## src/rtl/bsa_pkg.sv

```systemverilog
// Shared constants for the bit-serial adder: default width, counter sizing and mode encodings.
package bsa_pkg;

  localparam int unsigned BSA_WIDTH = 8;

  // Counter must reach WIDTH itself, which marks idle/done.
  function automatic int unsigned bsa_cnt_w(input int unsigned w);
    return $clog2(w + 1);
  endfunction

  localparam int unsigned CNT_W = bsa_cnt_w(BSA_WIDTH);

  localparam logic MODE_LOAD = 1'b1;
  localparam logic MODE_RUN  = 1'b0;

endpackage

```

## src/rtl/bsa_full_adder.sv

```systemverilog
// Single-bit combinational full adder used as the serial arithmetic core.
module bsa_full_adder (
  input  logic a,
  input  logic b,
  input  logic cin,
  output logic s,
  output logic cout
);

  assign s    = a ^ b ^ cin;
  assign cout = (a & b) | (a & cin) | (b & cin);

endmodule

```

## src/rtl/bit_serial_adder.sv

```systemverilog
// WIDTH-bit adder computed LSB-first, one bit per clock through one full adder.
// Define BSA_DONE_EN to add a `done` output that is high while the counter sits at WIDTH.
module bit_serial_adder
  import bsa_pkg::*;
#(
  parameter int unsigned WIDTH = BSA_WIDTH
) (
  input  logic             clk,
  input  logic             reset,
  input  logic             mode,
  input  logic [WIDTH-1:0] A,
  input  logic [WIDTH-1:0] B,
  output logic [WIDTH-1:0] Sum,
  output logic             Cout
`ifdef BSA_DONE_EN
  ,
  output logic             done
`endif
);

  localparam int unsigned CntW = bsa_cnt_w(WIDTH);
  localparam logic [CntW-1:0] CntFull = CntW'(WIDTH);

  logic [WIDTH-1:0] sh_a_q, sh_a_d;
  logic [WIDTH-1:0] sh_b_q, sh_b_d;
  logic [WIDTH-1:0] sum_q, sum_d;
  logic             carry_q, carry_d;
  logic [CntW-1:0]  cnt_q, cnt_d;
  logic             fa_s, fa_cout;

  bsa_full_adder u_fa (
    .a    (sh_a_q[0]),
    .b    (sh_b_q[0]),
    .cin  (carry_q),
    .s    (fa_s),
    .cout (fa_cout)
  );

  always_comb begin
    sh_a_d  = sh_a_q;
    sh_b_d  = sh_b_q;
    sum_d   = sum_q;
    carry_d = carry_q;
    cnt_d   = cnt_q;
    if (mode == MODE_LOAD) begin
      // A load always wins over an in-flight add, discarding its partial state.
      sh_a_d  = A;
      sh_b_d  = B;
      sum_d   = '0;
      carry_d = 1'b0;
      cnt_d   = '0;
    end else if (cnt_q < CntFull) begin
      sh_a_d  = {1'b0, sh_a_q[WIDTH-1:1]};
      sh_b_d  = {1'b0, sh_b_q[WIDTH-1:1]};
      sum_d   = {fa_s, sum_q[WIDTH-1:1]};
      carry_d = fa_cout;
      cnt_d   = cnt_q + CntW'(1);
    end
  end

  always_ff @(posedge clk) begin
    if (!reset) begin
      sh_a_q  <= '0;
      sh_b_q  <= '0;
      sum_q   <= '0;
      carry_q <= 1'b0;
      cnt_q   <= CntFull;
    end else begin
      sh_a_q  <= sh_a_d;
      sh_b_q  <= sh_b_d;
      sum_q   <= sum_d;
      carry_q <= carry_d;
      cnt_q   <= cnt_d;
    end
  end

  assign Sum  = sum_q;
  assign Cout = carry_q;

`ifdef BSA_DONE_EN
  assign done = (cnt_q == CntFull);
`endif

endmodule

```

## config.mk

```make
export PLATFORM = asap7
export DESIGN_NAME = bit_serial_adder
export DESIGN_NICKNAME = d
export VERILOG_FILES = /design/src/rtl/bsa_pkg.sv /design/src/rtl/bsa_full_adder.sv /design/src/rtl/bit_serial_adder.sv
export SDC_FILE = /design/constraint.sdc
export NUM_CORES = 1
export LEC_CHECK = 0
export BUFFER_PORTS_ARGS = -buffer_cell BUFx2_ASAP7_75t_R
export CORE_ASPECT_RATIO = 0.6
export CORE_MARGIN = 1
export CORE_UTILIZATION = 59
export CORNER = TC
export CTS_CLUSTER_DIAMETER = 5
export CTS_CLUSTER_SIZE = 14
export DETAILED_ROUTE_END_ITERATION = 10
export PLACE_DENSITY = 0.85
export SLEW_MARGIN = 15
export SYNTH_ARGS = -nofsm -noshare
export SYNTH_HDL_FRONTEND = slang
export SYNTH_SLANG_ARGS = --single-unit
```

## constraint.sdc

```tcl
# times in ps, capacitances in fF
create_clock -name clk -period 272 [get_ports clk]
set_input_delay 40.8 -clock clk [delete_from_list [all_inputs] [get_ports clk]]
set_output_delay 40.8 -clock clk [all_outputs]
set_load 2 [all_outputs]
```

* After elaboration in Yosys (flattened, before gate mapping) *
Cells that the tools add are included.

operators by class
  add/sub/neg operators = 1
  magnitude comparators = 1
  multiplexer cells = 6
  bitwise logic cells = 8
  reductions and logical operators = 2

operators by type and width
  cell                 count
  $mux 8               4
  $mux 4               2
  $add 4x1->4 const B  1
  $lt 4x4->1 const B   1
  $and 1x1->1          3
  $or 1x1->1           2
  $reduce_bool 2->1    1
  $reduce_or 2->1      1
  $xor 1x1->1          2
  $not 1->1            1

word-level totals
  flip-flop bits (word level) = 29
  word-level logic and storage cells = 24

* Longest topological paths before layout *
Gate-level depths: netlist (run 1).

  word-level depth = 3
  depth in mapped cells = 4

* Modules after synthesis *
Synthesis (run 1) repeated with hierarchy kept, for this count alone.

second synthesis, totals
  cells, all modules = 150
  area, all modules = 19.537 um^2

modules (own cells, without submodules)
  module            instances  cells an instance  area an instance (um^2)  seq. area each (um^2)
  bit_serial_adder  1          147                19.187                   8.456
  bsa_full_adder    1          3                  0.350                    0.000

* Worst setup path after synthesis (run 1) *
No wires, ideal clock.

  path type = register to register
  start point = register carry_q (netlist: Cout)
  end point = register sum_q[7] (netlist: Sum[7])
  data arrival time = 162.8 ps
  setup slack = 89.0 ps
  stages on the path, launching flop included = 5
  period minus slack after synthesis = 183.0 ps
  cells stage by stage = DFFHQNx1 -> INVx1 -> FAx1 -> NAND2x1 -> OA211x2

on the way
  word-level cells in the longest chain between the ends = 1

ends and longest elaborated chain
  element                 RTL line                RTL
  start, declared         bit_serial_adder.sv:27  logic carry_q, carry_d;
  start signal, assigned  bit_serial_adder.sv:72  carry_q <= carry_d;
  $xor 1x1->1             bsa_full_adder.sv:10    assign s = a ^ b ^ cin;
  end signal, assigned    bit_serial_adder.sv:71  sum_q <= sum_d;
  end, declared           bit_serial_adder.sv:26  logic [WIDTH-1:0] sum_q, sum_d;

No other way between the ends.
A chain may end at the register's enable or synchronous reset.

* Final worst setup path (run 1) *
  start point = register cnt_q[3]
  end point = register sh_a_q[7]

on the way
  word-level cells in the longest chain between the ends = 2

ends and longest elaborated chain
  element                      RTL line                RTL
  start, declared              bit_serial_adder.sv:28  logic [CntW-1:0] cnt_q, cnt_d;
  start signal, assigned       bit_serial_adder.sv:67  cnt_q <= CntFull;
  start signal, assigned       bit_serial_adder.sv:73  cnt_q <= cnt_d;
  $lt 4x4->1                   bit_serial_adder.sv:52  end else if (cnt_q < CntFull) begin
  $reduce_bool 2->1 (no line)  --
  end signal, assigned         bit_serial_adder.sv:63  sh_a_q <= '0;
  end signal, assigned         bit_serial_adder.sv:69  sh_a_q <= sh_a_d;
  end, declared                bit_serial_adder.sv:24  logic [WIDTH-1:0] sh_a_q, sh_a_d;

No other way between the ends.

==> results.yml, run 1 <==
outcome:
  status: "complete, no violations"
yosys:
  syn_avg_cell_area_um2: 0.135
  synth_area_um2: 19.0
  synth_nets: 161
  ys_seq_area_share_pct: 44.5
  yosysWarnings: 1
  async_flop_share_pct: 0
  synth.distinct_cells: 21
  synth_cells: 141
  synth_seq_cells: 29
  synth_flop_cell: "DFFHQNx1"
setup_path:
  cp.arrival_ps: 242
  critPathLaunchType: "register"
  path_cells: "BUFx3 > OR3x1 > INVx1 > OA21x2"
  cp-end-kind: "register"
  cpPeakStageDelay_ps: 73
  crit_buf_inv: 2
  critical_path_class: "register to register"
  path_max_fanout: 20
  crit_slowest_cell: "DFFHQNx1"
  cp_top_family: "flip-flops"
  worstPathRequired_ps: 310
routing:
  drt_iter0_drc: 40
  ant_nets: 0
  drt-vias-per-instance: 6.44
  drt_wl_total_um: 296
  avgRoutedWirePerCell_um: 1.49
  drc_errors: 0
  drt_pass1_iterations: 2
  vias: 1276
sta:
  fin_setup_tns_ps: 0
  fin_crit_ps: 203
  skew_ps: 3.75
  rsz0062_at_grt: "no"
  fmax_ghz: 4.91
  relSlewSlack_pct: 67.5
  setup_ws_ps: 68.5
  setup_viol: 0
  slew_violations: 0
  fin_crit_sh_pct: 74.8
  hold_viol: 0
  worstMarginPinSlew_ps: 104
floorplanning:
  die_h_um: 6.40
  dieArea_um2: 59.7
  fp.dieW_um: 9.33
  rows: 15
  start_util_pct: 64.4
  core_region_area_um2: 29.5
  ioPinCount: 28
pwr:
  powerDensity_nw_per_um2: 11600
  switching_share_pct: 26.7
  ir_drop_uv: 2940
  p_leak_nw: 17.3
  p_int_mw: 0.183
  power_frac_seq_pct: 56.2
  combPwrFrac_pct: 15.7
  p_switching_mw: 0.0665
  p_clk_share_pct: 28.1
min_path:
  min_path_type: "input port to register"
place:
  port_buffers: 27
  gp_congestion: 0.497
  dpl_worst_slack_ps: 68.1
  dp_hpwl_um: 219
  placed_cell_area_um2: 20.8
  placed_cells: 190
layout:
  diodes: 0
  final_area_um2: 21.4
  fin_cells: 198
  fillers: 163
  final_common_cell: "NAND2x1"
  area_delta_synth_final_pct: 12.7
  drive_above_1_share_pct: 39.3
  nets: 187
  final_cell_mix: "NAND2x1, BUFx2, DFFHQNx1"
cts:
  clk_latency_ps: 49
  cts_repair_resize_count: 0
  cts-root-buf: "BUFx2"
  htree_levels: 2
  clock_sinks: 29
  cts_tree: "built"
  postCtsSetupBuffers: 0
  cts.path.max_buffers: 2
  cts_hold_buf: 0
  numCtsBuffers: 5
  clkTransAtPathRegs_ps: 27
grt:
  track_usage_pct: 6.83
  grt_max_degree: 33
  overflow: 0
  grt_pass1_wl_um: 518
  grt_pass1_vias: 1254
run:
  cap_viol_max_count: 0
==> cells in the mapped netlist, types with 2 or more instances <==
cell / count / area [um^2]
AND2x2: 11 / 0.962
AO32x1: 14 / 1.63
DFFHQNx1: 29 / 8.46
AND3x1: 2 / 0.175
INVx1: 13 / 0.569
OA211x2: 11 / 1.28
INVx3: 2 / 0.146
NAND2x1: 37 / 3.24
OAI21x1: 2 / 0.233
OA21x2: 2 / 0.204
BUFx6f: 5 / 0.729
BUFx3: 2 / 0.175
OR3x1: 3 / 0.262
==> kinds of logic (layout without fill, tap and decap cells) <==
group                    after synthesis  in the layout  synth area share [%]
flip-flops                            29             29                  44.5
buffers and inverters                 25             52                  9.82
AO/OA/AOI/OAI                         29             29                  17.6
AND/OR/NAND/NOR                       56             56                  26.2
XOR/XNOR                               1              1                 0.844
adder cells (fa/ha/maj)                1              1                  1.07
==> power groups by stage <==
stage	Combinational, mW	Clock, mW	Sequential [mW]
global placement	0.0386	0	0.145
detailed placement	0.0392	0	0.145
finish	0.0393	0.0701	0.140
global route	0.0417	0.0749	0.141
floorplan	0.0344	0	0.145
CTS	0.0394	0.0706	0.140
==> worst paths after layout <==
check | slack [ps] | cells after the start | endpoint | from
worst max-delay path | 69 | 4 | sh_a_q[7] | cnt_q[3]
worst min-delay path | 9 | 2 | sh_b_q[1] | B[1]
worst max register to register | 69 | 4 | sh_a_q[7] | cnt_q[3]
worst min register to register | 69 | 2 | cnt_q[2] | cnt_q[2]
==> cell type report <==
| cell class | count | area [um^2] | area share, % |
|---|---|---|---|
| flip-flops and latches | 29 | 8.46 | 39.5 |
| repair buffers | 28 | 2.06 | 9.59 |
| well taps | 30 | 0.875 | 4.08 |
| clock buffers | 8 | 0.583 | 2.72 |
| inverters | 16 | 0.773 | 3.61 |
| multi-input cells | 87 | 8.69 | 40.5 |
==> stage by stage <==
stage | hold WS [ps] | util, % | power [mW]
after detailed placement | 64.9 | 70.6 | 0.185
after floorplan | 47.1 | - | 0.179
after global placement | 64.5 | 70.6 | 0.184
after CTS | 8.33 | 72.6 | 0.250
after global routing | 5.48 | 72.6 | 0.257
final | 9.04 | 72.6 | 0.249
==> flip-flops by register name, indices dropped and copies added (netlist names) <==
| register | flops |
|---|---|
| Sum | 8 |
| sh_a_q | 8 |
| sh_b_q | 8 |
| cnt_q | 4 |
| Cout | 1 |
==> routing by layer <==
metal	vias to the layer above	GRT usage, %	routed length (um)
M7	-	0	0
M6	0	0	0
M5	0	3.78	22
M4	25	3.22	26
M3	69	11.9	129
M2	660	15.0	117
M1	522	-	-
(Power assumes the default switching activity.)
==> run 2: changes to the inputs <==
- CORE_UTILIZATION: 59 -> 49
- PLACE_DENSITY: 0.85 -> 0.76
- clock period: 272 -> 160 ps (I/O delays scaled with it)
==> run 2 against run 1 <==
The run now ends with setup timing unresolved. Hold slack lost 2.1 ps. Global-route usage increased by 0.54 points. Non-clock buffer count is 42 higher. Register-to-register slack lost 91 ps. Sequential power increased by 71%. Highest routed layer unchanged. Sequential cell count did not move.
==> results.yml, run 2 (synthesis results as in run 1) <==
sta:
  fmax_ghz: 5.47
  rsz0062_at_grt: "yes"
  fin_crit_ps: 183
  relSlewSlack_pct: 82.9
  slew_violations: 0
  hold_viol: 0
  fin_setup_tns_ps: -551
  setup_ws_ps: -23.0
  worstMarginPinSlew_ps: 54.8
  skew_ps: 3.45
  fin_crit_sh_pct: 114
  setup_viol: 36
routing:
  avgRoutedWirePerCell_um: 1.53
  vias: 1465
  drc_errors: 0
  wl_m4_um: 40
  drt-vias-per-instance: 6.03
  drt_wl_total_um: 372
  ant_nets: 0
  top_layer: "M5"
  drt_pass1_iterations: 3
  drt_iter0_drc: 31
  wl_m2_um: 137
  dr_wl_m3_um: 184
layout:
  final_common_cell: "BUFx3"
  drive_above_1_share_pct: 57.9
  nets: 229
  diodes: 0
  finalCoreUtilization_pct: 72.7
  fillers: 181
  final_cell_mix: "BUFx3, BUFx2, DFFHQNx1"
  area_delta_synth_final_pct: 40.3
place:
  gp_congestion: 0.484
  port_buffers: 27
  dp_hpwl_um: 254
outcome:
  status: "complete, but fails checks"
  violations: "setup timing"
cts:
  cts-root-buf: "BUFx2"
  htree_levels: 2
  clkTransAtPathRegs_ps: 27
  cts.path.max_buffers: 2
  clk_latency_ps: 48
  numCtsBuffers: 5
  clock_sinks: 29
  cts_tree: "built"
min_path:
  min_path_type: "input port to register"
grt:
  grt_pass1_wl_um: 628
  grt_max_degree: 26
  track_usage_pct: 7.36
  grt_pass1_vias: 1465
  overflow: 0
pwr:
  switching_share_pct: 27.1
  ir_drop_uv: 4520
  p_switching_mw: 0.125
  combPwrFrac_pct: 22.3
  p_clk_share_pct: 25.7
  p_leak_nw: 26.1
  p_int_mw: 0.336
  powerDensity_nw_per_um2: 17300
  power_frac_seq_pct: 51.9
run:
  cap_viol_max_count: 0
floorplanning:
  fp.dieW_um: 10.0
  dieArea_um2: 68.5
  core_region_area_um2: 36.7
  rows: 17
  ioPinCount: 28
  die_h_um: 6.83
  start_util_pct: 51.8
setup_path:
  cp-end-kind: "register"
  critical_path_class: "register to register"
  cp.arrival_ps: 220
  worstPathRequired_ps: 197
  critPathLaunchType: "register"
  path_max_fanout: 8
-- run 2: changes by cell type in the layout (fill, tap and decap cells not counted), sizes merged --
cell / delta
BUF: +41
-- run 2: area by class of cell --
class / instances / area, um^2 / share of cell area (%)
Timing Repair Buffer: 70 / 6.52 / 24.4
Multi-Input combinational cell: 87 / 9.33 / 35.0
Clock buffer: 7 / 0.554 / 2.08
Tap cell: 34 / 0.991 / 3.72
Inverter: 16 / 0.816 / 3.06
Sequential cell: 29 / 8.46 / 31.7
-- run 2: critical path: stages, from the launching register on --
cell and delay, ps:
DFFHQNx1 75, INVx3 26, BUFx12f 29, NAND2x1 12
AO32x1 26
-- run 2: what timing repair did --
item,CTS,global route
endpoints found under the hold margin,7,0
endpoints found under the setup margin,35,38
hold buffers,7,0
setup buffers,10,8
pin swaps,15,8
resized for setup,24,9
gates cloned,2,0
-- run 2: metal layers --
layer  vias up  track usage [%]
M1         605                -
M3          88             15.1
M6           0                0
M5           0             2.17
M2         752             15.4
M4          20             3.18
M7           -                0
-- run 2: stage by stage --
step	cell area, um^2	hold WS, ps	cells	power [mW]	worst slack, ps
floorplan	19.1	30.3	141	0.305	-17.2
global placement	22.6	48.0	209	0.324	-16.7
detailed placement	22.6	48.7	209	0.326	-23.8
CTS	25.5	6.82	235	0.452	-21.5
global route	26.7	5.18	243	0.473	-26.0
finish	26.7	6.93	243	0.461	-23.0
-- run 2: power groups by stage --
stage | clock network, mW | registers (mW) | logic, mW
final | 0.119 | 0.239 | 0.103
after global routing | 0.125 | 0.240 | 0.107
after CTS | 0.119 | 0.238 | 0.0956
after detailed placement | 0 | 0.247 | 0.0794
after global placement | 0 | 0.246 | 0.0780
after floorplan | 0 | 0.246 | 0.0585
-- run 2: path summary, 6_finish.rpt --
check,start,end,slack (ps),cells after the start
min,mode,cnt_q[0],7,3
min reg2reg,sh_a_q[7],sh_a_q[6],69,2
max,cnt_q[3],sh_a_q[2],-23,4
max reg2reg,cnt_q[3],sh_a_q[2],-23,4
==> run 3: changes to the inputs <==
- BUFFER_PORTS_ARGS: -buffer_cell BUFx2_ASAP7_75t_R -> -buffer_cell BUFx4_ASAP7_75t_R
- CORE_UTILIZATION: 49 -> 55
- PLACE_DENSITY: 0.76 -> 0.8
- clock period: 160 -> 170 ps (I/O delays scaled with it)
==> run 3 against run 2 <==
The flow still finishes with violations (setup timing). First-iteration DRC count rose by 35%. Clock power about the same. Sequential share of layout area decreased by 0.60 points. Cell count decreased by 3.3%. Power fell by 2.7%. Combinational power is essentially flat. Die area is 8.3% lower. Core utilization grew 11 points. Critical path depth rose by 1. Sequential power down 6%. Via count up 2.9%. Critical endpoint is now Sum[7]. Highest routed layer unchanged.
==> results.yml, run 3 (synthesis results as in run 1) <==
sta:
  fmax_ghz: 5.35
  fin_crit_sh_pct: 110
  hold_viol: 0
  rsz0062_at_grt: "yes"
  worstMarginPinSlew_ps: 52.7
  slew_violations: 0
  fin_crit_ps: 187
  relSlewSlack_pct: 83.5
  setup_viol: 33
  fin_setup_tns_ps: -190
  skew_ps: 4.46
  setup_ws_ps: -17.0
floorplanning:
  start_util_pct: 58.2
  die_h_um: 6.55
  rows: 16
  fp.dieW_um: 9.59
  core_region_area_um2: 32.7
  ioPinCount: 28
  dieArea_um2: 62.9
setup_path:
  worstPathRequired_ps: 212
  crit_path_start: "Cout"
  r2r_end: "Sum[7]"
  rr_startpoint: "Cout"
  crit_path_end: "Sum[7]"
  crit_buf_inv: 2
  path_max_fanout: 2
  crit_slowest_cell: "DFFHQNx1"
  cp.arrival_ps: 229
  crit_cells: 5
  critPathLaunchType: "register"
  rrSetupSlack_ps: -17
  cp_top_family: "flip-flops"
  reg2regPathDepth: 5
  critical_path_class: "register to register"
  cpPeakStageDelay_ps: 59
  cp-end-kind: "register"
  path_cells: "INVx2 > BUFx3 > FAx1 > NAND2x1 > OA211x2"
pwr:
  p_switching_mw: 0.125
  power_frac_seq_pct: 50.2
  p_leak_nw: 27.1
  total_power_mw: 0.449
  ir_drop_uv: 4900
  powerDensity_nw_per_um2: 16500
  combPwrFrac_pct: 23.1
  switching_share_pct: 27.9
  p_clk_share_pct: 26.7
  p_int_mw: 0.323
layout:
  final_common_cell: "DFFHQNx1"
  area_delta_synth_final_pct: 42.9
  fillers: 127
  drive_above_1_share_pct: 56.7
  fin_cells: 235
  final_cell_mix: "DFFHQNx1, NAND2x1, BUFx3"
  diodes: 0
  nets: 222
routing:
  drt_iter0_drc: 42
  ant_nets: 0
  top_layer: "M5"
  avgRoutedWirePerCell_um: 1.73
  vias: 1507
  wl_m2_um: 146
  wl_m4_um: 45
  drt_wl_total_um: 407
  dr_wl_m3_um: 201
  drt-vias-per-instance: 6.41
  drt_pass1_iterations: 3
  drc_errors: 0
grt:
  overflow: 0
  grt_pass1_wl_um: 603
  grt_max_degree: 26
  track_usage_pct: 7.96
  grt_pass1_vias: 1360
place:
  dp_hpwl_um: 257
  port_buffers: 27
  placed_cells: 204
  gp_congestion: 0.473
min_path:
  min_path_type: "input port to register"
cts:
  cts.path.max_buffers: 2
  numCtsBuffers: 5
  htree_levels: 2
  clock_sinks: 29
  clk_latency_ps: 50
  cts_tree: "built"
  cts-root-buf: "BUFx2"
  clkTransAtPathRegs_ps: 30
outcome:
  status: "complete, but fails checks"
  violations: "setup timing"
run:
  cap_viol_max_count: 0
==> run 3: cell types whose count changed in the layout (fill, tap and decap cells not counted) <==
cell     delta
BUFx4      +18
BUFx3      -15
INVx1       +1
NAND2x1     -1
NAND2x2     +1
INVx2       -1
BUFx2      -19
BUFx4f      +8
INVx3       +1
BUFx6f      -1
BUFx12f     +2
==> run 3: what timing repair did <==
| action | in CTS | in global routing |
|---|---|---|
| endpoints found under the setup margin | 20 | 35 |
| cloned | 0 | 3 |
| pin swaps | 12 | 14 |
| hold buffers | 5 | 1 |
| gates resized for setup | 13 | 22 |
| endpoints found under the hold margin | 5 | 1 |
| setup buffers | 10 | 4 |
==> run 3: area by class of cell <==
| type | instances | area (um^2) | share of cell area, % |
|---|---|---|---|
| multi-input cells | 87 | 9.39 | 34.5 |
| flip-flops and latches | 29 | 8.46 | 31.1 |
| repair buffers | 63 | 6.97 | 25.6 |
| well taps | 32 | 0.933 | 3.43 |
| inverters | 16 | 0.802 | 2.95 |
| clock buffers | 7 | 0.554 | 2.04 |
| clock inverters | 1 | 0.0729 | 0.268 |
==> run 3: worst min path at each step <==
stage                     cells after the start  start         to
final                                         2  reset   cnt_q[0]
after global routing                          2  reset   cnt_q[0]
after CTS                                     2   B[0]  sh_b_q[0]
after detailed placement                      2   A[6]  sh_a_q[6]
after global placement                        2   A[5]  sh_a_q[5]
after floorplan                               2   mode   cnt_q[0]
==> run 3: metrics by stage <==
step | utilization [%] | instance area, um^2 | setup WS, ps | hold slack [ps]
4_1_cts | 77.6 | 25.4 | -16.8 | 0.558
2_1_floorplan | - | 19.1 | -7.25 | 31.8
3_5_place_dp | 70.9 | 23.2 | -13.4 | 57.5
5_1_grt | 83.2 | 27.2 | -20.6 | 4.56
6_report | 83.2 | 27.2 | -17.0 | 6.72
3_3_place_gp | 70.9 | 23.2 | -8.45 | 57.1
==> run 3: layer usage <==
metal | global-route usage (%) | vias up
M7 | 0 | -
M6 | 0 | 0
M5 | 3.27 | 0
M4 | 3.59 | 18
M3 | 14.9 | 99
M2 | 17.4 | 797
M1 | - | 593
==> run 3: power by group through the flow <==
stage / combinational, mW / sequential, mW / clock (mW)
global route: 0.107 / 0.226 / 0.127
global placement: 0.0785 / 0.232 / 0
CTS: 0.0886 / 0.224 / 0.120
detailed placement: 0.0802 / 0.232 / 0
finish: 0.104 / 0.225 / 0.120
floorplan: 0.0551 / 0.232 / 0
